This design was run with modified .lib files in place of the original ASAP7 PDK's. Gate delays, capacitances and power were changed (see the excerpt below), so these are not the results of the original ASAP7. The PDK's .lef, .gds and wire RC files are unchanged.

### src/rtl/pc_fetch_if.sv
// Fetch-unit bundle: PC/adder loop, redirect, imem req/gnt/rvalid and decode valid/ready.
// Latency: none, wires only.
// Backpressure: imem via gnt, decode via instr_ready.
interface pc_fetch_if;
    logic [31:0] pc;
    logic [31:0] pc_plus4;
    logic        redirect_valid;
    logic [31:0] redirect_pc;
    logic        imem_req;
    logic [31:0] imem_addr;
    logic        imem_gnt;
    logic        imem_rvalid;
    logic [31:0] imem_rdata;
    logic        instr_valid;
    logic [31:0] instr;
    logic [31:0] instr_pc;
    logic        instr_ready;
    logic [31:0] fetch_count;

    modport master (
        output pc, imem_req, imem_addr, instr_valid, instr, instr_pc, fetch_count,
        input  pc_plus4, redirect_valid, redirect_pc, imem_gnt, imem_rvalid,
               imem_rdata, instr_ready
    );

    modport slave (
        input  pc, imem_req, imem_addr, instr_valid, instr, instr_pc, fetch_count,
        output pc_plus4, redirect_valid, redirect_pc, imem_gnt, imem_rvalid,
               imem_rdata, instr_ready
    );
endinterface

### src/rtl/pc_fetch.sv
// PC register and single-outstanding instruction fetch with redirect/kill.
// Latency: grant-to-rvalid delay + 1 cycle to instr_valid; best case one instr per 3 cycles.
// Backpressure: imem_req held until gnt; instr held in HOLD until instr_ready or redirect.
module pc_fetch #(
    parameter logic [31:0] RESET_PC         = 32'h0000_0000,
    parameter logic [31:0] FETCH_COUNT_INIT = 32'h0000_0000
) (
    input  logic        clk,
    input  logic        rst_n,
    pc_fetch_if.master  bus
);

    typedef enum logic [1:0] {
        ST_IDLE,
        ST_REQ,
        ST_WAIT,
        ST_HOLD
    } state_t;

    state_t      state;
    logic        kill;
    logic [31:0] pc_q;
    logic [31:0] instr_q;
    logic [31:0] instr_pc_q;
    logic        instr_valid_q;
    logic [31:0] fetch_count_q;
    logic [31:0] redirect_tgt;

    assign redirect_tgt = bus.redirect_pc & 32'hFFFF_FFFC;

    always_ff @(posedge clk or negedge rst_n) begin
        if (!rst_n) begin
            state         <= ST_IDLE;
            kill          <= 1'b0;
            pc_q          <= RESET_PC;
            instr_q       <= 32'h0;
            instr_pc_q    <= 32'h0;
            instr_valid_q <= 1'b0;
            fetch_count_q <= FETCH_COUNT_INIT;
        end else begin
            case (state)
                ST_IDLE: begin
                    if (bus.redirect_valid)
                        pc_q <= redirect_tgt;
                    state <= ST_REQ;
                end
                ST_REQ: begin
                    if (bus.redirect_valid)
                        pc_q <= redirect_tgt;
                    if (bus.imem_gnt) begin
                        // A grant coinciding with a redirect fetched the old address.
                        kill  <= bus.redirect_valid;
                        state <= ST_WAIT;
                    end
                end
                ST_WAIT: begin
                    if (bus.redirect_valid) begin
                        pc_q <= redirect_tgt;
                        if (bus.imem_rvalid) begin
                            kill  <= 1'b0;
                            state <= ST_REQ;
                        end else begin
                            kill  <= 1'b1;
                        end
                    end else if (bus.imem_rvalid) begin
                        if (kill) begin
                            kill  <= 1'b0;
                            state <= ST_REQ;
                        end else begin
                            instr_q       <= bus.imem_rdata;
                            instr_pc_q    <= pc_q;
                            pc_q          <= bus.pc_plus4;
                            instr_valid_q <= 1'b1;
                            state         <= ST_HOLD;
                        end
                    end
                end
                ST_HOLD: begin
                    if (bus.redirect_valid || bus.instr_ready) begin
                        instr_valid_q <= 1'b0;
                        state         <= ST_REQ;
                        if (bus.instr_ready)
                            fetch_count_q <= fetch_count_q + 32'd1;
                        if (bus.redirect_valid)
                            pc_q <= redirect_tgt;
                    end
                end
                default: state <= ST_IDLE;
            endcase
        end
    end

    assign bus.pc          = pc_q;
    assign bus.imem_req    = (state == ST_REQ);
    assign bus.imem_addr   = pc_q;
    assign bus.instr_valid = instr_valid_q;
    assign bus.instr       = instr_q;
    assign bus.instr_pc    = instr_pc_q;
    assign bus.fetch_count = fetch_count_q;

endmodule

### src/flat_wrapper.sv
// flat-port wrapper written by rule: the top's interface ports become plain ports
module pc_fetch_flat 
#(
    parameter logic [31:0] RESET_PC         = 32'h0000_0000,
    parameter logic [31:0] FETCH_COUNT_INIT = 32'h0000_0000
)
  (clk, rst_n, bus_pc, bus_imem_req, bus_imem_addr, bus_instr_valid, bus_instr, bus_instr_pc, bus_fetch_count, bus_pc_plus4, bus_redirect_valid, bus_redirect_pc, bus_imem_gnt, bus_imem_rvalid, bus_imem_rdata, bus_instr_ready);
  pc_fetch_if bus_i ();
  input  logic clk;
  input  logic rst_n;
  output wire logic [$bits(bus_i.pc)-1:0] bus_pc;
  output wire logic [$bits(bus_i.imem_req)-1:0] bus_imem_req;
  output wire logic [$bits(bus_i.imem_addr)-1:0] bus_imem_addr;
  output wire logic [$bits(bus_i.instr_valid)-1:0] bus_instr_valid;
  output wire logic [$bits(bus_i.instr)-1:0] bus_instr;
  output wire logic [$bits(bus_i.instr_pc)-1:0] bus_instr_pc;
  output wire logic [$bits(bus_i.fetch_count)-1:0] bus_fetch_count;
  input wire logic [$bits(bus_i.pc_plus4)-1:0] bus_pc_plus4;
  input wire logic [$bits(bus_i.redirect_valid)-1:0] bus_redirect_valid;
  input wire logic [$bits(bus_i.redirect_pc)-1:0] bus_redirect_pc;
  input wire logic [$bits(bus_i.imem_gnt)-1:0] bus_imem_gnt;
  input wire logic [$bits(bus_i.imem_rvalid)-1:0] bus_imem_rvalid;
  input wire logic [$bits(bus_i.imem_rdata)-1:0] bus_imem_rdata;
  input wire logic [$bits(bus_i.instr_ready)-1:0] bus_instr_ready;
  assign bus_pc = bus_i.pc;
  assign bus_imem_req = bus_i.imem_req;
  assign bus_imem_addr = bus_i.imem_addr;
  assign bus_instr_valid = bus_i.instr_valid;
  assign bus_instr = bus_i.instr;
  assign bus_instr_pc = bus_i.instr_pc;
  assign bus_fetch_count = bus_i.fetch_count;
  assign bus_i.pc_plus4 = bus_pc_plus4;
  assign bus_i.redirect_valid = bus_redirect_valid;
  assign bus_i.redirect_pc = bus_redirect_pc;
  assign bus_i.imem_gnt = bus_imem_gnt;
  assign bus_i.imem_rvalid = bus_imem_rvalid;
  assign bus_i.imem_rdata = bus_imem_rdata;
  assign bus_i.instr_ready = bus_instr_ready;
  pc_fetch #(.RESET_PC(RESET_PC), .FETCH_COUNT_INIT(FETCH_COUNT_INIT)) u_core (.clk(clk), .rst_n(rst_n), .bus(bus_i));
endmodule
### config.mk
export PLATFORM = asap7
export DESIGN_NAME = pc_fetch_flat
export DESIGN_NICKNAME = d
export VERILOG_FILES = /design/src/rtl/pc_fetch_if.sv /design/src/rtl/pc_fetch.sv /design/src/flat_wrapper.sv
export SDC_FILE = /design/constraint.sdc
export NUM_CORES = 1
export LEC_CHECK = 0
export ABC_CLOCK_PERIOD_IN_PS = 1408
export BUFFER_PORTS_ARGS = -buffer_cell BUFx4_ASAP7_75t_R
export CAP_MARGIN = 10
export CELL_PAD_IN_SITES_DETAIL_PLACEMENT = 1
export CELL_PAD_IN_SITES_GLOBAL_PLACEMENT = 2
export CORE_MARGIN = 1
export CORE_UTILIZATION = 30
export CORNER = TC
export DETAILED_ROUTE_END_ITERATION = 10
export HOLD_SLACK_MARGIN = 10.0
export PLACE_DENSITY_LB_ADDON = 0.1
export REMOVE_ABC_BUFFERS = 1
export SETUP_SLACK_MARGIN = 2.0
export SYNTH_ARGS = -nofsm -noshare
export SYNTH_HDL_FRONTEND = slang
export SYNTH_SLANG_ARGS = --single-unit
export TC_NLDM_LIB_FILES = /design/modified/asap7sc7p5t_AO_RVT_TT_nldm_211120.lib /design/modified/asap7sc7p5t_INVBUF_RVT_TT_nldm_220122.lib /design/modified/asap7sc7p5t_OA_RVT_TT_nldm_211120.lib /design/modified/asap7sc7p5t_SIMPLE_RVT_TT_nldm_211120.lib /design/modified/asap7sc7p5t_SEQ_RVT_TT_nldm_220123.lib
### constraint.sdc
# times in ps, capacitances in fF
create_clock -name clk -period 1408 [get_ports clk]
set_clock_uncertainty 15 [all_clocks]
set_input_delay 70.4 -clock clk [delete_from_list [all_inputs] [get_ports clk]]
set_output_delay 70.4 -clock clk [all_outputs]
set_load 3 [all_outputs]
### asap7_excerpts/config.mk
# Some lines of asap7/config.mk
# The design's config.mk overrides what is set with ?=.
export DONT_USE_CELLS          = *x1p*_ASAP7* *xp*_ASAP7*
export DONT_USE_CELLS          += SDF* ICG*
export IO_PLACER_H             ?= M4
export IO_PLACER_V             ?= M5
export MIN_ROUTING_LAYER       ?= M2
export MIN_CLK_ROUTING_LAYER   ?= M4
export MAX_ROUTING_LAYER       ?= M7
### asap7_excerpts/tech.lef
# Some lines of asap7/lef/asap7_tech_1x_201209.lef
LAYER M2
  TYPE ROUTING ;
  DIRECTION HORIZONTAL ;
  WIDTH 0.018 ;
  PITCH 0.045 0.036 ;
END M2
LAYER M3
  TYPE ROUTING ;
  DIRECTION VERTICAL ;
  PITCH 0.036 ;
  WIDTH 0.018 ;
END M3
LAYER M4
  TYPE ROUTING ;
  DIRECTION HORIZONTAL ;
  PITCH 0.048 ;
  WIDTH 0.024 ;
END M4
LAYER M5
  TYPE ROUTING ;
  DIRECTION VERTICAL ;
  PITCH 0.048 ;
  WIDTH 0.024 ;
END M5
LAYER M6
  TYPE ROUTING ;
  DIRECTION HORIZONTAL ;
  PITCH 0.064 ;
  WIDTH 0.032 ;
END M6
LAYER M7
  TYPE ROUTING ;
  DIRECTION VERTICAL ;
  PITCH 0.064 ;
  WIDTH 0.032 ;
  TYPE ROUTING ;
  DIRECTION VERTICAL ;
END M7
# Some lines of asap7/lef/asap7sc7p5t_28_R_1x_220121a.lef
SITE asap7sc7p5t
  CLASS CORE ;
  SIZE 0.054 BY 0.270 ;
END asap7sc7p5t
### asap7_excerpts/setRC.tcl
# Some lines of asap7/setRC.tcl
# Resistance in kohm and capacitance in fF, per um of wire. Final timing uses extracted values instead.
set_layer_rc -layer M2 -resistance 4.62311E-02 -capacitance 1.84542E-01
set_layer_rc -layer M3 -resistance 3.63251E-02 -capacitance 1.53955E-01
set_layer_rc -layer M4 -resistance 2.03083E-02 -capacitance 1.89434E-01
set_layer_rc -layer M5 -resistance 1.93005E-02 -capacitance 1.71593E-01
set_layer_rc -layer M6 -resistance 1.18619E-02 -capacitance 1.76146E-01
set_layer_rc -layer M7 -resistance 1.25311E-02 -capacitance 1.47030E-01
set_wire_rc -signal -resistance 3.23151E-02 -capacitance 1.73323E-01
set_wire_rc -clock -resistance 5.13971E-02 -capacitance 1.44549E-01
### asap7_excerpts/modified/cells.lib
/* modified .lib: these are not the original PDK's values */
/* Excerpt of the modified library that the flow read. Cells: for some kinds of gate, the type with
   the most total area after synthesis of run 1. Some cells of the worst setup path after synthesis
   of run 1 are included. Some of that path's arcs have their delay table, with only the index
   points near the path's slews and loads. Where several tables fit an arc's edges, the slowest sets
   its delay; tables that set no delay on this path are left out. The other tables are samples, cut
   to their first index points. All files have the units and conditions of the first. Everything
   else is left out. */
/* /design/modified/asap7sc7p5t_AO_RVT_TT_nldm_211120.lib (modified) */
library (asap7sc7p5t_AO_RVT_TT_nldm_211120) {
  delay_model : table_lookup;
  capacitive_load_unit (1,ff);
  leakage_power_unit : "1pW";
  time_unit : "1ps";
  voltage_unit : "1V";
  nom_voltage : 0.7;
  lu_table_template (delay_template_7x7_x1) {
    variable_1 : input_net_transition;
    variable_2 : total_output_net_capacitance;
  }
  cell (AO21x1_ASAP7_75t_R) {
    area : 0.08748;
    leakage_power () {
      value : 243.879;
    }
    pin (Y) {
      direction : output;
      function : "(A1 * A2) + (B)";
    }
    pin (A1) {
      direction : input;
      capacitance : 0.745074;
      rise_capacitance : 0.745074;
      fall_capacitance : 0.733622;
    }
    pin (A2) {
      direction : input;
      capacitance : 0.763827;
      rise_capacitance : 0.763827;
      fall_capacitance : 0.763277;
    }
    pin (B) {
      direction : input;
      capacitance : 0.764788;
      rise_capacitance : 0.756443;
      fall_capacitance : 0.764788;
    }
  }
  cell (AOI22x1_ASAP7_75t_R) {
    area : 0.1458;
    pin (Y) {
      direction : output;
      function : "(!A1 * !B1) + (!A1 * !B2) + (!A2 * !B1) + (!A2 * !B2)";
      timing () {
        related_pin : "A2";
        timing_sense : negative_unate;
        timing_type : combinational;
        when : "(A1 * !B1 * B2)";
        cell_rise (delay_template_7x7_x1) {
          index_1 ("20, 40");
          index_2 ("0.72, 1.44");
          values ( \
            "28.0753, 33.2612", \
            "36.2065, 43.1304" \
          );
        }
      }
    }
    pin (A1) {
      direction : input;
      capacitance : 1.43548;
      rise_capacitance : 1.43548;
      fall_capacitance : 1.41194;
    }
    pin (A2) {
      direction : input;
      capacitance : 1.61533;
      rise_capacitance : 1.61525;
      fall_capacitance : 1.61533;
    }
    pin (B1) {
      direction : input;
      capacitance : 1.30979;
      rise_capacitance : 1.30979;
      fall_capacitance : 1.30853;
    }
    pin (B2) {
      direction : input;
      capacitance : 1.50261;
      rise_capacitance : 1.48384;
      fall_capacitance : 1.50261;
    }
  }
}
/* /design/modified/asap7sc7p5t_INVBUF_RVT_TT_nldm_220122.lib (modified) */
library (asap7sc7p5t_INVBUF_RVT_TT_nldm_211120) {
  lu_table_template (delay_template_7x7_x1) {
    variable_1 : input_net_transition;
    variable_2 : total_output_net_capacitance;
  }
  power_lut_template (power_template_7x7_x1) {
    variable_1 : input_transition_time;
    variable_2 : total_output_net_capacitance;
  }
  cell (BUFx2_ASAP7_75t_R) {
    area : 0.0729;
    leakage_power () {
      value : 167.804;
    }
    pin (Y) {
      direction : output;
      function : "A";
    }
    pin (A) {
      direction : input;
      capacitance : 0.534279;
      rise_capacitance : 0.534279;
      fall_capacitance : 0.53423;
    }
  }
  cell (BUFx6f_ASAP7_75t_R) {
    area : 0.1458;
    pin (Y) {
      direction : output;
      function : "A";
      timing () {
        related_pin : "A";
        timing_sense : positive_unate;
        timing_type : combinational;
        cell_fall (delay_template_7x7_x1) {
          index_1 ("40, 80");
          index_2 ("2.88, 5.76, 11.52, 23.04");
          values ( \
            "44.1834, 47.9557, 54.2716, 65.2236", \
            "57.6372, 61.7435, 68.323, 79.5587" \
          );
        }
      }
    }
    pin (A) {
      direction : input;
      capacitance : 1.20287;
      rise_capacitance : 1.20169;
      fall_capacitance : 1.20287;
    }
  }
  cell (INVx1_ASAP7_75t_R) {
    area : 0.04374;
    leakage_power () {
      value : 87.4815;
    }
    pin (Y) {
      direction : output;
      function : "!A";
      timing () {
        related_pin : "A";
        timing_sense : negative_unate;
        timing_type : combinational;
        cell_rise (delay_template_7x7_x1) {
          index_1 ("5, 10");
          index_2 ("0.72, 1.44");
          values ( \
            "7.11436, 10.1365", \
            "8.96034, 11.9644" \
          );
        }
      }
      internal_power () {
        related_pin : "A";
        rise_power (power_template_7x7_x1) {
          index_1 ("5, 10");
          index_2 ("0.72, 1.44, 2.88");
          values ( \
            "0.155617, 0.159689, 0.16244", \
            "0.148783, 0.152625, 0.153801" \
          );
        }
      }
    }
    pin (A) {
      direction : input;
      capacitance : 0.818305;
      rise_capacitance : 0.818305;
      fall_capacitance : 0.817934;
    }
  }
}
/* /design/modified/asap7sc7p5t_OA_RVT_TT_nldm_211120.lib (modified) */
library (asap7sc7p5t_OA_RVT_TT_nldm_211120) {
  lu_table_template (delay_template_7x7_x1) {
    variable_1 : input_net_transition;
    variable_2 : total_output_net_capacitance;
  }
  power_lut_template (power_template_7x7_x1) {
    variable_1 : input_transition_time;
    variable_2 : total_output_net_capacitance;
  }
  cell (OA21x2_ASAP7_75t_R) {
    area : 0.10206;
    leakage_power () {
      value : 289.85;
    }
    pin (Y) {
      direction : output;
      function : "(A1 * B) + (A2 * B)";
      timing () {
        related_pin : "A1";
        timing_sense : positive_unate;
        timing_type : combinational;
        cell_rise (delay_template_7x7_x1) {
          index_1 ("5, 10");
          index_2 ("1.44, 2.88");
          values ( \
            "30.0799, 35.3392", \
            "32.2488, 37.5045" \
          );
        }
      }
      internal_power () {
        related_pin : "B";
        when : "(!A1 * A2)";
        rise_power (power_template_7x7_x1) {
          index_1 ("5, 10, 20");
          index_2 ("1.44, 2.88");
          values ( \
            "0.23342, 0.244699", \
            "0.228443, 0.239383", \
            "0.22282, 0.227884" \
          );
        }
      }
    }
    pin (A1) {
      direction : input;
      capacitance : 0.504762;
      rise_capacitance : 0.497902;
      fall_capacitance : 0.504762;
    }
    pin (A2) {
      direction : input;
      capacitance : 0.532251;
      rise_capacitance : 0.531371;
      fall_capacitance : 0.532251;
    }
    pin (B) {
      direction : input;
      capacitance : 0.521115;
      rise_capacitance : 0.521115;
      fall_capacitance : 0.514251;
    }
  }
}
/* /design/modified/asap7sc7p5t_SIMPLE_RVT_TT_nldm_211120.lib (modified) */
library (asap7sc7p5t_SIMPLE_RVT_TT_nldm_211120) {
  lu_table_template (delay_template_7x7_x1) {
    variable_1 : input_net_transition;
    variable_2 : total_output_net_capacitance;
  }
  cell (AND4x1_ASAP7_75t_R) {
    area : 0.10206;
    leakage_power () {
      value : 192.547;
    }
    pin (Y) {
      direction : output;
      function : "(A * B * C * D)";
      timing () {
        related_pin : "A";
        timing_sense : positive_unate;
        timing_type : combinational;
        cell_rise (delay_template_7x7_x1) {
          index_1 ("5, 10, 20");
          index_2 ("0.72, 1.44");
          values ( \
            "28.2653, 32.6926", \
            "29.4768, 33.9419", \
            "32.2814, 36.7039" \
          );
        }
      }
    }
    pin (A) {
      direction : input;
      capacitance : 0.54705;
      rise_capacitance : 0.545986;
      fall_capacitance : 0.54705;
    }
    pin (B) {
      direction : input;
      capacitance : 0.508319;
      rise_capacitance : 0.508319;
      fall_capacitance : 0.497875;
    }
    pin (C) {
      direction : input;
      capacitance : 0.50536;
      rise_capacitance : 0.50536;
      fall_capacitance : 0.493203;
    }
    pin (D) {
      direction : input;
      capacitance : 0.522357;
      rise_capacitance : 0.522357;
      fall_capacitance : 0.510418;
    }
  }
  cell (NAND2x1_ASAP7_75t_R) {
    area : 0.08748;
    leakage_power () {
      value : 178.822;
    }
    pin (Y) {
      direction : output;
      function : "(!A) + (!B)";
      timing () {
        related_pin : "A";
        timing_sense : negative_unate;
        timing_type : combinational;
        cell_rise (delay_template_7x7_x1) {
          index_1 ("5, 10");
          index_2 ("0.72, 1.44, 2.88");
          values ( \
            "16.292, 20.9458, 30.0228", \
            "18.9852, 23.7918, 32.8384" \
          );
        }
      }
    }
    pin (A) {
      direction : input;
      capacitance : 0.930772;
      rise_capacitance : 0.930772;
      fall_capacitance : 0.896733;
    }
    pin (B) {
      direction : input;
      capacitance : 0.930911;
      rise_capacitance : 0.929512;
      fall_capacitance : 0.930911;
    }
  }
  cell (NOR2x1_ASAP7_75t_R) {
    area : 0.08748;
    leakage_power () {
      value : 105.04;
    }
    pin (Y) {
      direction : output;
      function : "(!A * !B)";
      timing () {
        related_pin : "A";
        timing_sense : negative_unate;
        timing_type : combinational;
        cell_rise (delay_template_7x7_x1) {
          index_1 ("5, 10");
          index_2 ("0.72, 1.44");
          values ( \
            "11.965, 15.582", \
            "13.9035, 17.549" \
          );
        }
      }
    }
    pin (A) {
      direction : input;
      capacitance : 1.31178;
      rise_capacitance : 1.2625;
      fall_capacitance : 1.31178;
    }
    pin (B) {
      direction : input;
      capacitance : 1.33251;
      rise_capacitance : 1.33251;
      fall_capacitance : 1.32927;
    }
  }
  cell (OR4x1_ASAP7_75t_R) {
    area : 0.10206;
    leakage_power () {
      value : 166.106;
    }
    pin (Y) {
      direction : output;
      function : "(A) + (B) + (C) + (D)";
      timing () {
        related_pin : "A";
        timing_sense : positive_unate;
        timing_type : combinational;
        cell_fall (delay_template_7x7_x1) {
          index_1 ("40, 80");
          index_2 ("1.44, 2.88");
          values ( \
            "78.1497, 89.5823", \
            "93.6329, 105.834" \
          );
        }
      }
      timing () {
        related_pin : "B";
        timing_sense : positive_unate;
        timing_type : combinational;
        cell_fall (delay_template_7x7_x1) {
          index_1 ("20, 40");
          index_2 ("1.44, 2.88, 5.76");
          values ( \
            "72.8073, 84.3475, 103.677", \
            "80.9044, 92.5155, 111.823" \
          );
        }
      }
    }
    pin (A) {
      direction : input;
      capacitance : 0.584252;
      rise_capacitance : 0.584252;
      fall_capacitance : 0.580648;
    }
    pin (B) {
      direction : input;
      capacitance : 0.540818;
      rise_capacitance : 0.530253;
      fall_capacitance : 0.540818;
    }
    pin (C) {
      direction : input;
      capacitance : 0.536821;
      rise_capacitance : 0.526288;
      fall_capacitance : 0.536821;
    }
    pin (D) {
      direction : input;
      capacitance : 0.555887;
      rise_capacitance : 0.543696;
      fall_capacitance : 0.555887;
    }
  }
  cell (OR5x1_ASAP7_75t_R) {
    area : 0.11664;
    pin (Y) {
      direction : output;
      function : "(A) + (B) + (C) + (D) + (E)";
      timing () {
        related_pin : "E";
        timing_sense : positive_unate;
        timing_type : combinational;
        cell_fall (delay_template_7x7_x1) {
          index_1 ("20, 40, 80, 160");
          index_2 ("1.44, 2.88");
          values ( \
            "92.6466, 105.386", \
            "98.3241, 111.046", \
            "106.954, 119.853", \
            "118.219, 131.503" \
          );
        }
      }
    }
    pin (A) {
      direction : input;
      capacitance : 0.506328;
      rise_capacitance : 0.506328;
      fall_capacitance : 0.504991;
    }
    pin (B) {
      direction : input;
      capacitance : 0.460274;
      rise_capacitance : 0.448993;
      fall_capacitance : 0.460274;
    }
    pin (C) {
      direction : input;
      capacitance : 0.458646;
      rise_capacitance : 0.447042;
      fall_capacitance : 0.458646;
    }
    pin (D) {
      direction : input;
      capacitance : 0.459263;
      rise_capacitance : 0.4479;
      fall_capacitance : 0.459263;
    }
    pin (E) {
      direction : input;
      capacitance : 0.495825;
      rise_capacitance : 0.483639;
      fall_capacitance : 0.495825;
    }
  }
  cell (TIEHIx1_ASAP7_75t_R) {
    area : 0.04374;
    leakage_power () {
      value : 1.28894;
    }
    pin (H) {
      direction : output;
      function : "1";
    }
  }
  cell (XNOR2x2_ASAP7_75t_R) {
    area : 0.16038;
    leakage_power () {
      value : 421.036;
    }
    pin (Y) {
      direction : output;
      function : "(A * B) + (!A * !B)";
      timing () {
        related_pin : "A";
        timing_sense : positive_unate;
        timing_type : combinational;
        when : "B";
        cell_rise (delay_template_7x7_x1) {
          index_1 ("5, 10");
          index_2 ("1.44, 2.88, 5.76");
          values ( \
            "21.0035, 24.5481, 30.6354", \
            "22.1109, 25.655, 31.7435" \
          );
        }
      }
    }
    pin (A) {
      direction : input;
      capacitance : 0.992108;
      rise_capacitance : 0.987761;
      fall_capacitance : 0.992108;
    }
    pin (B) {
      direction : input;
      capacitance : 0.959155;
      rise_capacitance : 0.959155;
      fall_capacitance : 0.852485;
    }
  }
}
/* /design/modified/asap7sc7p5t_SEQ_RVT_TT_nldm_220123.lib (modified) */
library (asap7sc7p5t_SEQ_RVT_TT_nldm_220123) {
  lu_table_template (delay_template_7x7) {
    variable_1 : input_net_transition;
    variable_2 : total_output_net_capacitance;
  }
  power_lut_template (passive_power_template_7x1) {
    variable_1 : input_transition_time;
  }
  cell (DFFASRHQNx1_ASAP7_75t_R) {
    area : 0.37908;
    leakage_power () {
      value : 395.32;
    }
    pin (QN) {
      direction : output;
      function : "IQN";
      timing () {
        related_pin : "CLK";
        timing_sense : non_unate;
        timing_type : rising_edge;
        cell_fall (delay_template_7x7) {
          index_1 ("5, 10, 20");
          index_2 ("1.44, 2.88, 5.76");
          values ( \
            "63.9463, 73.9377, 88.7098", \
            "65.8437, 75.8399, 90.612", \
            "69.5386, 79.5368, 94.3115" \
          );
        }
      }
    }
    pin (CLK) {
      direction : input;
      capacitance : 0.541592;
      rise_capacitance : 0.541592;
      fall_capacitance : 0.539482;
      internal_power () {
        when : "(!D * !RESETN * !SETN * !QN)";
        rise_power (passive_power_template_7x1) {
          index_1 ("5, 10");
          values ( \
            "0.283035, 0.279954" \
          );
        }
      }
    }
    pin (D) {
      direction : input;
      capacitance : 0.657164;
      rise_capacitance : 0.657164;
      fall_capacitance : 0.653743;
    }
    pin (RESETN) {
      direction : input;
      capacitance : 0.865554;
      rise_capacitance : 0.865554;
      fall_capacitance : 0.862669;
    }
    pin (SETN) {
      direction : input;
      capacitance : 1.26296;
      rise_capacitance : 1.26037;
      fall_capacitance : 1.26296;
    }
    ff (IQN,IQNN) {
      clear : "!SETN";
      clocked_on : "CLK";
      next_state : "!D";
      preset : "!RESETN";
    }
  }
}
# results with the modified .lib
======== Word-level counts from Yosys, hierarchy flattened ========
Cells that the tools add are included.
storage, ports and cells
  bits of input ports ..................... 102
  logic and storage cells ................. 54
  memory bits (writable) .................. 0
  bits in latches ......................... 0
  output and inout port bits .............. 162
  flip-flop bits (word level) ............. 132
  memories kept ........................... 0
  ROM bits ................................ 0
operators by class
  div/mod/pow operators ................... 0
  $mul .................................... 0
  reduce and logical (&&, ||, !) cells .... 11
  muxes and demuxes ....................... 23
  eq/ne operators ......................... 10
  shifts and indexed selects .............. 0
  magnitude comparators ................... 0
  bitwise operators ....................... 2
  add/subtract/negate cells ............... 1
operators by type and width
  operator               number
  $mux 32                5
  $pmux 32 s3            1
  $add 32x1->32 const B  1
  $mux 2                 6
  $reduce_and 3->1       4
  $mux 1                 8
  $pmux 2 s4             1
  $ne 2x2->1 const B     3
  $ne 3x3->1 const B     2
  $reduce_and 5->1       1
  $eq 2x2->1 const B     2
  $ne 2x1->1 const B     2
  $pmux 1 s2             2
  $reduce_and 4->1       1
  $reduce_bool 2->1      2
  $eq 2x1->1 const B     1
  $logic_not 2->1        1
  $not 1->1              2
  $reduce_or 2->1        1
  $logic_or 1x1->1       1

======== Logic depth before layout (Yosys ltp) ========
Gate-level depths: netlist of run 1.
  depth in word-level cells ............... 4
  mapped depth ............................ 7

======== Least setup slack after synthesis of run 1 ========
OpenSTA, ideal clock, no wires.
  path kind ............................... flip-flop to flip-flop
  start ................................... reg u_core.fetch_count_q[2], in the netlist u_core.bus.fetch_count[2]
  end ..................................... reg u_core.fetch_count_q[13], in the netlist u_core.bus.fetch_count[13]
  cell stages (with the launch flop) ...... 6
  arrival time ............................ 431.6 ps
  buffers on the path ..................... 1
  setup time .............................. 25.7 ps
  path slack .............................. 935.7 ps
  cell sequence ........................... DFFASRHQNx1 OR4x1 OR5x1 BUFx6f OR4x1 AOI22x1
on the way
  cells in the longest elaborated chain, start to end .. 1
RTL lines
  item                    line            text
  from (decl)             pc_fetch.sv:26  logic [31:0] fetch_count_q;
  from (signal assigned)  pc_fetch.sv:83  fetch_count_q <= fetch_count_q + 32'd1;
  $add 32x1->32           pc_fetch.sv:83
No other way between the ends.
A chain may end at the register's enable or synchronous reset.

======== Worst setup path after layout of run 1 ========
  start ................................... reg u_core.state[1]
  end ..................................... reg u_core.instr_pc_q[2], in the netlist u_core.bus.instr_pc[2]
on the way
  cells in the longest elaborated chain, start to end .. 2
RTL lines
  item                               line            text
  from (decl)                        pc_fetch.sv:20  state_t state;
  from (signal assigned)             pc_fetch.sv:33  state <= ST_IDLE;
  from (signal assigned)             pc_fetch.sv:45  state <= ST_REQ;
  from (signal assigned)             pc_fetch.sv:53  state <= ST_WAIT;
  $eq 2x2->1                         pc_fetch.sv:41  case (state)
  $reduce_and 4->1 (no source line)  --
  to (signal assigned)               pc_fetch.sv:71  instr_pc_q <= pc_q;
  to (decl)                          pc_fetch.sv:24  logic [31:0] instr_pc_q;
No other way between the ends.

======== Cells and area after synthesis of run 1, for the excerpt's cell types ========
cells by type
  library cell                   number  area of all instances (um2)
  DFFASRHQNx1                    132     50.039
  OA21x2                         65      6.634
  INVx1                          136     5.949
  AO21x1                         65      5.686
  NAND2x1                        63      5.511
  BUFx2                          68      4.957
  XNOR2x2                        30      4.811
  AND4x1                         31      3.164
  OR4x1                          19      1.939
  OR5x1                          12      1.400
  NOR2x1                         8       0.700
  AOI22x1                        1       0.146
  BUFx6f                         1       0.146
  TIEHIx1                        1       0.044
  types not in the excerpt (11)  74      6.896
  total                          706     98.021

======== Worst setup path after synthesis of run 1, arc by arc ========
OpenSTA, ideal clock, no wires.
launch
  path kind ............................... flip-flop to flip-flop
  launch clock arrival .................... 0.0 ps
arc by arc
  library cell  arc      transitions  input slew (ps)  fanout  load capacitance (fF)  cell delay (ps)  output arrival (ps)
  DFFASRHQNx1   CLK->QN  rise->fall   0.0              4       2.85                   71.8             71.8
  OR4x1         A->Y     fall->fall   41.7             5       2.42                   86.6             158.4
  OR5x1         E->Y     fall->fall   45.4             4       2.62                   109.9            268.3
  BUFx6f        A->Y     fall->fall   52.3             10      7.03                   53.6             321.9
  OR4x1         B->Y     fall->fall   23.0             1       1.62                   75.4             397.4
  AOI22x1       A2->Y    fall->rise   36.5             1       0.66                   34.2             431.6
end of the path
  arrival time ............................ 431.6 ps
  required time ........................... 1,367.3 ps
  path slack .............................. 935.7 ps

# results with the modified .lib
==> results of run 1 <==
==> logic make-up (layout without fill, tap and decap cells) <==
group,Yosys count,count (layout),synth area share (%)
AND/OR/NAND/NOR,198,198,18.77
flip-flops,132,132,51.05
XOR/XNOR,30,30,4.909
buffers and inverters,207,565,11.45
other,1,132,0.04462
AO/OA/AOI/OAI,138,138,13.77
==> power groups by stage <==
stage / Clock (mW) / Combinational (mW) / Sequential [mW]
CTS: 0.139 / 0.288 / 0.190
detailed placement: 0 / 0.279 / 0.194
floorplan: 0 / 0.174 / 0.193
global placement: 0 / 0.279 / 0.193
global route: 0.143 / 0.298 / 0.192
finish: 0.137 / 0.285 / 0.190
==> layer usage <==
| metal | track usage [%] | routed length (um) | vias to the layer above |
|---|---|---|---|
| M7 | 0 | 0 | - |
| M6 | 0 | 0 | 0 |
| M5 | 3.412 | 163 | 0 |
| M4 | 2.405 | 176 | 175 |
| M3 | 15.72 | 1241 | 416 |
| M2 | 18.96 | 1116 | 4287 |
| M1 | - | - | 3044 |
==> per-stage QoR <==
step / worst slack (ps) / utilization (%) / total power, mW / hold WS, ps / std cells
final: 851.4 / 45.13 / 0.6118 / 15.99 / 1327
after floorplan: 439.4 / - / 0.3670 / 32.12 / 766
after detailed placement: 833.7 / 40.41 / 0.4725 / 69.14 / 1168
after CTS: 849.0 / 45.06 / 0.6177 / 10.69 / 1324
after global placement: 838.7 / 40.41 / 0.4719 / 68.14 / 1168
after global routing: 826.2 / 45.13 / 0.6333 / 11.40 / 1327
==> worst max-delay path: cells and delay by family, from the launching register on <==
| family | cells | cell delay (ps) |
|---|---|---|
| simple gates | 2 | 200 |
| buf+inv | 1 | 137 |
| flops | 1 | 112 |
| compound gates | 1 | 44 |
==> sequential cells by signal, summed over array words and instances, names as in the netlist <==
signal,count
u_core.bus.imem_addr,32
u_core.bus.instr,32
u_core.bus.fetch_count,32
u_core.bus.instr_pc,32
u_core.bus.instr_valid,1
u_core.kill,1
u_core.state,2
==> cell usage in the layout (no fill, tap or decap), types with 12 or more instances in the layout <==
cell type      n
AND4x1        31
BUFx4        262
AO21x1        65
OR5x1         12
BUFx2        126
OA21x2        65
OR3x1         21
OR4x1         19
TIEHIx1      132
DFFASRHQNx1  132
INVx1        136
NAND2x1       63
BUFx10        16
AND2x2        34
XNOR2x2       30
==> Yosys cell counts <==
cell	number	area, sq um
OA21x2	65	6.634
OA211x2	1	0.1166
BUFx3	2	0.1750
DFFASRHQNx1	132	50.04
BUFx6f	1	0.1458
OR3x1	21	1.837
OA31x2	1	0.2187
AOI22x1	1	0.1458
AO22x1	2	0.2624
INVx1	136	5.949
OR2x2	9	0.7873
AOI21x1	1	0.1166
OAI21x1	1	0.1166
AND4x1	31	3.164
TIEHIx1	1	0.04374
AOI221x1	1	0.2041
XNOR2x2	30	4.811
AND2x2	34	2.974
OR5x1	12	1.400
NOR2x1	8	0.6998
AO21x1	65	5.686
AND3x1	1	0.08748
NAND2x1	63	5.511
OR4x1	19	1.939
BUFx2	68	4.957
==> path summary, 6_finish.rpt <==
kind                            depth (start not counted)                                    from                                     end  slack (ps)
min in group asynchronous                               4                                   rst_n     u_core.bus.instr_pc[17]$_DFFE_PN0P_          21
worst min register to register                          2  u_core.bus.fetch_count[31]$_DFFE_PN0P_  u_core.bus.fetch_count[31]$_DFFE_PN0P_          68
worst max register to register                          4             u_core.state[1]$_DFFE_PN0P_      u_core.bus.instr_pc[2]$_DFFE_PN0P_         851
worst max-delay path                                    4             u_core.state[1]$_DFFE_PN0P_      u_core.bus.instr_pc[2]$_DFFE_PN0P_         851
max in group asynchronous                               4                                   rst_n   u_core.bus.fetch_count[2]$_DFFE_PN0P_        1261
worst min-delay path                                    4                         bus_pc_plus4[3]     u_core.bus.imem_addr[3]$_DFFE_PN0P_          16
==> layout make-up <==
class	count	area [sq um]
Inverter	136	5.949
Multi-Input combinational cell	366	36.71
Clock buffer	25	5.249
Sequential cell	132	50.04
Fill cell	2199	176.3
Tie cell	132	5.774
Clock inverter	7	0.5686
Tap cell	132	3.849
Timing Repair Buffer	397	36.92
==> flow_metrics.tcl, run 1 <==
set metrics [dict create \
    wl_per_cell_um 2.034 \
    p_int_mw 0.4059 \
    cpMaxStageDelayCell "OR4x1" \
    p_leak_nw 164.6 \
    cts_tree "done" \
    gr-total-overflow 0 \
    numClockSinks 132 \
    p_sw_share_pct 33.64 \
    path_clk_slew_ps 29 \
    path_max_fanout 53 \
    rows 66 \
    postRouteAntennaNets 0 \
    drt_iter0_drc 116 \
    cp-end-kind "flip-flop" \
    ioPinCount 264 \
    fin_tns_setup_ps 0 \
    worstPathArrival_ps 665 \
    slew-limit-headroom_pct 22.59 \
    num_antenna_cells 0 \
    die_y_um 20.08 \
    vias_per_cell 5.970 \
    grt_pass1_vias 7807 \
    rsz0062_at_grt "no" \
    htreeDepth 4 \
    hp-class "in -> reg" \
    switching_power_mw 0.2058 \
    drive_above_1_share_pct 47.62 \
    drc_errors 0 \
    clk_latency_ps 149 \
    grt_use_total_pct 8.228 \
    yosys_register_bits 132 \
    ys_seq_area_share_pct 51.05 \
    port_buffers 261 \
    final_max_slew_viol_count 0 \
    min_period_ps 556.6 \
    start_util_pct 30.50 \
    die_x_um 20.08 \
    crit_path_max_incr_delay_ps 143 \
    syn_inst 706 \
    finalSetupViolations 0 \
    irDropWorstVdd_mv 1.018 \
    final_design_area_no_fill_sq_um 145.1 \
    core_area_sq_um 321.4 \
    hold_violations 0 \
    synth.distinct_cells 25 \
    cts-buffers-inserted 17 \
    placed_area_sq_um 129.9 \
    cp-start-kind "flip-flop" \
    crit_type "reg -> reg" \
    timing.fmax_mhz 1797 \
    path_cells "OR4x1 > BUFx3 > NAND2x1 > OA21x2" \
    max_cap_viol_count 0 \
    die_area_sq_um 403.0 \
    grt_pass1_wl_um 4197 \
    dp_hpwl_um 1886 \
    status "complete, no violations" \
    grt_max_degree 75 \
    p_clk_share_pct 22.4 \
    syn2layout_area_growth_pct 47.98 \
    syn-cell-area_sq_um 98.02 \
    powerDensity_nw_per_um2 4218 \
    dr_total_vias 7922 \
    critical_path_required_ps 1516 \
    detail_route.first_pass.iterations 3 \
    p_seq_share_pct 31.0 \
    worst_pin_slew_ps 247.7 \
    timing.final.crit_share_pct 39.53 \
    clock_path_buffers 2 \
    gp_congestion 0.5341 \
    drt-total-wl_um 2699 \
    ctsHoldBuffers 124 \
    combPwrFrac_pct 46.6 \
    cts-root-buf "BUFx4" \
    nets 1284 \
    syn_area_per_cell_sq_um 0.1388 \
    yosysWarnings 1 \
    cts_setup_buffers 0 \
]
No activity file was read; power rests on OpenSTA's default activity.
==> run 2, diff against run 1 <==
Settings changed: ABC_AREA set to 1, ABC_CLOCK_PERIOD_IN_PS 1408 to 490.
Clock period 1408 ps to 490 ps, I/O delays scaled along.
# results with the modified .lib
==> run 2 against run 1 <==
  * Via count up 8.9%
  * Non-clock buffer count increased by 182
  * Register-to-register slack worse by 820 ps
  * Synthesized cell count increased by 5.2%
  * Final cell count increased by 17%
  * Wire length increased by 6.7%
  * Core utilization up 3.2 points
  * Count of clock-buffer cells in the layout fell by 3
  * Sequential share of layout area down 3.9 points
  * Setup slack worse by 820 ps
  * Combinational power grew to 3.2 times the previous value
  * Global-route usage is essentially flat
  * Critical path type unchanged
  * Critical endpoint is now u_core.bus.instr[6]$_DFFE_PN0P_
  * Highest routed layer unchanged
==> flow_metrics.tcl, run 2 <==
set metrics [dict create \
    status "complete, no violations" \
    syn2layout_area_growth_pct 59.89 \
    crit_path_max_incr_delay_ps 88 \
    yosys.area.top_type "DFFASRHQNx1" \
    rows 68 \
    wl_per_cell_um 1.848 \
    regArea_sq_um 50.04 \
    grt_max_degree 54 \
    clock_path_buffers 2 \
    cp-end-kind "flip-flop" \
    p_leak_nw 196.4 \
    vias_per_cell 5.532 \
    core_area_sq_um 338.1 \
    min_period_ps 455.5 \
    hold_start "bus_imem_rvalid" \
    drt_iter0_drc 163 \
    die_area_sq_um 418.2 \
    rsz0062_at_grt "no" \
    whs_ps 18.44 \
    r2r_slack_ps 34 \
    dp_hpwl_um 1981 \
    die_x_um 20.45 \
    whs_path_depth 7 \
    synth-async-reset-ratio_pct 100.0 \
    postRouteAntennaNets 0 \
    timing.fmax_mhz 2195 \
    multi_input_area_sq_um 40.79 \
    yosys.area.top_type_share_pct 49.00 \
    critical_path_required_ps 602 \
    ioPinCount 264 \
    ys_seq_area_share_pct 49.00 \
    drc_errors 0 \
    drt-total-wl_um 2881 \
    dr_total_vias 8624 \
    synth_flop_cell "DFFASRHQNx1" \
    grt_pass1_vias 8479 \
    die_y_um 20.45 \
    reg2regPathDepth 8 \
    grt_pass1_wl_um 4261 \
    rr_endpoint "u_core.bus.instr[6]$_DFFE_PN0P_" \
    fin_tns_setup_ps 0 \
    cp-start-kind "flip-flop" \
    cpMaxStageDelayCell "DFFASRHQNx1" \
    num_antenna_cells 0 \
    nets 1512 \
    worst_pin_slew_ps 147.0 \
    whs_endpoint "u_core.kill$_DFFE_PN0P_" \
    final_core_util_pct 48.30 \
    syn_area_per_cell_sq_um 0.1374 \
    drive_above_1_share_pct 52.57 \
    powerDensity_nw_per_um2 11340 \
    gp_congestion 0.5314 \
    start_util_pct 30.21 \
    path_cells "INVx2 > AND3x4 > AND3x4 > INVx3 > BUFx6f > NAND2x1 > OA21x2 > BUFx2" \
    path_max_fanout 24 \
    yosysWarnings 1 \
    cts-buffers-inserted 17 \
    crit_top_cell "AND3x4" \
    yosysMostFrequentCell "INVx1" \
    detail_route.first_pass.iterations 3 \
    max_cap_viol_count 0 \
    gr-total-overflow 0 \
    hold_violations 0 \
    synth.area.top_cells "DFFASRHQNx1 (49%), NAND2x1 (8.3%), OA21x2 (6.5%), INVx1 (6.1%), AND3x1 (6.0%)" \
    layout_setup_ws_ps 34.47 \
    clk_latency_ps 148 \
    cts-root-buf "BUFx4" \
    timing.final.crit_share_pct 92.97 \
    port_buffers 261 \
    grt_use_total_pct 8.186 \
    synth.distinct_cells 21 \
    path_clk_slew_ps 28 \
    cts_setup_buffers 0 \
    synth_commonest_cells "INVx1 (142), DFFASRHQNx1 (132), NAND2x1 (97)" \
    syn_inst 743 \
    final_max_slew_viol_count 0 \
    htreeDepth 4 \
    yosys_register_bits 132 \
    numClockSinks 132 \
    layout_common_cells "BUFx2 (304), BUFx4 (261), INVx1 (141), DFFASRHQNx1 (132), TIEHIx1 (132)" \
    finalSetupViolations 0 \
    syn-cell-area_sq_um 102.1 \
    fillers 2435 \
    hp-class "in -> reg" \
    dp_worst_setup_slack_ps 50.40 \
    slew-limit-headroom_pct 54.06 \
    layout_commonest_cell "BUFx2" \
    worstPathArrival_ps 568 \
    irDropWorstVdd_mv 3.028 \
    reg2reg_from "u_core.state[1]$_DFFE_PN0P_" \
    cts_tree "done" \
    crit_type "reg -> reg" \
]
-- run 2: critical path: cells and delay by family (launching register included) --
kind | cells | cell delay [ps]
and+or+nand+nor | 3 | 121
AOI/OAI and AO/OA | 1 | 36
DFF | 1 | 88
buffers and inverters | 4 | 162
-- run 2: area by class of cell --
| class | instances | share of cell area [%] |
|---|---|---|
| clock inverter | 10 | 0.4286 |
| timing repair buffer | 579 | 31.07 |
| multi-input combinational | 404 | 24.98 |
| tap | 136 | 2.429 |
| inverter | 144 | 3.893 |
| tie | 132 | 3.536 |
| clock buffer | 22 | 3.009 |
| sequential | 132 | 30.65 |
-- run 2: worst max-delay path by stage --
stage	slack, ps	end	cells after the start	start
final	34	u_core.bus.instr[6]$_DFFE_PN0P_	8	u_core.state[1]$_DFFE_PN0P_
after global routing	16	u_core.bus.instr[3]$_DFFE_PN0P_	8	u_core.state[1]$_DFFE_PN0P_
after CTS	18	u_core.bus.instr[0]$_DFFE_PN0P_	8	u_core.state[1]$_DFFE_PN0P_
after detailed placement	50	u_core.bus.instr[25]$_DFFE_PN0P_	7	u_core.state[1]$_DFFE_PN0P_
after global placement	56	u_core.bus.instr[22]$_DFFE_PN0P_	7	u_core.state[1]$_DFFE_PN0P_
after floorplan	-234	u_core.bus.imem_addr[0]$_DFFE_PN0P_	5	u_core.state[1]$_DFFE_PN0P_
-- run 2: cells by family after synthesis --
group                  Yosys count  share of synthesized area, %
buffers and inverters          206                         11.01
other                            1                       0.04283
AND/OR/NAND/NOR                239                         20.75
AO/OA/AOI/OAI                  135                         14.49
XOR/XNOR                        30                         4.712
flip-flops                     132                         49.00
-- run 2: timing repair --
item / CTS / global route
hold buffers: 252 / 53
endpoints found under the hold margin: 229 / 53
endpoints found under the setup margin: 0 / 10
-- run 2: stage by stage --
step	area, sq um	std cells	power (mW)
after detailed placement	135.2	1222	1.369
after floorplan	102.9	812	1.056
after global routing	163.3	1559	1.919
after global placement	135.2	1222	1.365
final	163.3	1559	1.852
after CTS	159.3	1506	1.856
-- run 2: where the power goes --
| part | switching (mW) | internal [mW] | total [mW] | leakage [nW] |
|---|---|---|---|---|
| Sequential | 0.0776 | 0.470 | 0.548 | 31.2 |
| Combinational | 0.408 | 0.513 | 0.921 | 155 |
| Clock | 0.151 | 0.232 | 0.383 | 10.4 |
-- run 2: metal layers --
layer	GRT usage (%)	wire length [um]	vias up	part of all wire, %
M1	-	-	3451	-
M2	17.60	1108	4627	38
M3	16.01	1394	396	48
M4	3.615	249	150	8.6
M5	3.061	127	0	4.4
M6	0	0	0	0
M7	0	0	-	0
==> run 3, diff against run 2 <==
Settings changed: GPL_TIMING_DRIVEN set to 0, RECOVER_POWER set to 100.
# results with the modified .lib
==> run 3 against run 2 <==
  * Sequential cell count unchanged
  * Sequential share of layout area decreased by 0.16 points
  * Global-route usage is 0.10 points higher
  * Sequential power barely moved
  * First-iteration DRC count shrank 7.4%
  * Final cell count up 1.2%
  * Register-to-register slack got worse by 16 ps
  * Non-clock buffer count rose by 20
  * Via count grew 2.2%
==> flow_metrics.tcl, run 3 (same netlist as run 2, synthesis figures left out) <==
set metrics [dict create \
    path_clk_slew_ps 28 \
    irDropWorstVdd_mv 2.644 \
    num_antenna_cells 0 \
    htreeDepth 4 \
    grt_max_degree 67 \
    start_util_pct 30.21 \
    die_x_um 20.45 \
    status "complete, no violations" \
    p_leak_nw 195.5 \
    final_max_slew_viol_count 0 \
    fin_tns_setup_ps 0 \
    grt_use_total_pct 8.289 \
    whs_path_depth 7 \
    gr-total-overflow 0 \
    nets 1532 \
    port_buffers 261 \
    rr_endpoint "u_core.bus.instr[17]$_DFFE_PN0P_" \
    path_max_fanout 66 \
    grt_pass1_vias 8780 \
    drt_iter0_drc 151 \
    die_y_um 20.45 \
    whs_ps 18.46 \
    dr_total_vias 8815 \
    reg2regPathDepth 6 \
    hold_violations 0 \
    timing.fmax_mhz 2120 \
    core_area_sq_um 338.1 \
    rows 68 \
    crit_start "u_core.state[1]$_DFFE_PN0P_" \
    crit_type "reg -> reg" \
    whs_endpoint "u_core.bus.imem_addr[3]$_DFFE_PN0P_" \
    grt_pass1_wl_um 4363 \
    worstPathArrival_ps 580 \
    slew-limit-headroom_pct 13.90 \
    clock_path_buffers 2 \
    gp_congestion 0.5398 \
    cts-root-buf "BUFx4" \
    clk_latency_ps 148 \
    timing.final.crit_share_pct 96.25 \
    final_design_area_no_fill_sq_um 164.1 \
    cts_tree "done" \
    cp-end-kind "flip-flop" \
    cp-start-kind "flip-flop" \
    layout_commonest_cell "BUFx2" \
    detail_route.first_pass.iterations 3 \
    fillers 2450 \
    max_cap_viol_count 0 \
    layout_setup_ws_ps 18.39 \
    syn2layout_area_growth_pct 60.74 \
    r2r_slack_ps 18 \
    ioPinCount 264 \
    hold_start "bus_pc_plus4[3]" \
    drt-total-wl_um 2872 \
    numClockSinks 132 \
    wl_per_cell_um 1.820 \
    placed_area_sq_um 136.2 \
    reg2reg_from "u_core.state[1]$_DFFE_PN0P_" \
    critical_path_required_ps 598 \
    postRouteAntennaNets 0 \
    die_area_sq_um 418.2 \
    powerDensity_nw_per_um2 10830 \
    layout_common_cells "BUFx2 (325), BUFx4 (263), INVx1 (141), DFFASRHQNx1 (132), TIEHIx1 (132)" \
    vias_per_cell 5.586 \
    cts-buffers-inserted 17 \
    drive_above_1_share_pct 53.19 \
    drc_errors 0 \
    hp-class "in -> reg" \
    dp_hpwl_um 1947 \
    dp_worst_setup_slack_ps -153.6 \
    worst_pin_slew_ps 275.5 \
    finalSetupViolations 0 \
    min_period_ps 471.6 \
]
run 3: worst max path at each step:
| stage | endpoint | slack, ps | depth (start not counted) |
|---|---|---|---|
| floorplan | u_core.bus.imem_addr[0]$_DFFE_PN0P_ | -234 | 5 |
| global placement | u_core.bus.imem_addr[1]$_DFFE_PN0P_ | -372 | 5 |
| detailed placement | u_core.bus.instr[8]$_DFFE_PN0P_ | -154 | 6 |
| CTS | u_core.bus.imem_addr[19]$_DFFE_PN0P_ | 9 | 9 |
| global route | u_core.bus.instr[17]$_DFFE_PN0P_ | -4 | 6 |
| finish | u_core.bus.instr[17]$_DFFE_PN0P_ | 18 | 6 |
run 3: layout make-up:
class | instances | area [sq um] | area share, %
multi-input cells | 404 | 40.79 | 24.85
flip-flops and latches | 132 | 50.04 | 30.48
repair buffers | 599 | 52.28 | 31.85
clock buffers | 22 | 4.257 | 2.594
inverters | 144 | 6.430 | 3.917
tie cells | 132 | 5.774 | 3.517
clock inverters | 9 | 0.5978 | 0.3642
well taps | 136 | 3.966 | 2.416
run 3: worst max-delay path: stages, from the launching register on:
cell and delay [ps]:
DFFASRHQNx1 77, INVx2 22, AND3x4 35, AND3x4 91, INVx8 70, NAND2x1 55, OA21x2 44
run 3: timing repair:
| action | 4_1_cts | 5_1_grt |
|---|---|---|
| hold buffers | 253 | 69 |
| setup buffers | 2 | 1 |
| endpoints found under the setup margin | 43 | 41 |
| hold endpoints to repair | 168 | 41 |
| pin swaps | 0 | 0 |
run 3: metal layers:
| layer | vias to the layer above | GRT usage (%) | wire (um) |
|---|---|---|---|
| M1 | 3490 | - | - |
| M7 | - | 0 | 0 |
| M2 | 4763 | 17.69 | 1093 |
| M4 | 149 | 3.936 | 268 |
| M6 | 0 | 0 | 0 |
| M5 | 0 | 3.051 | 131 |
| M3 | 413 | 16.14 | 1379 |
run 3: report_power, final:
group | internal [mW] | switching, mW | leakage (nW)
Clock | 0.196 | 0.145 | 8.72
Sequential | 0.470 | 0.0750 | 31.2
Combinational | 0.488 | 0.403 | 156
Total | 1.15 | 0.623 | 195
run 3: stage by stage:
| stage | total power, mW | std cells | utilization (%) |
|---|---|---|---|
| finish | 1.777 | 1578 | 48.55 |
| detailed placement | 1.374 | 1222 | 40.28 |
| global route | 1.842 | 1578 | 48.55 |
| CTS | 1.780 | 1508 | 47.27 |
| global placement | 1.377 | 1209 | 39.50 |
| floorplan | 1.056 | 812 | - |
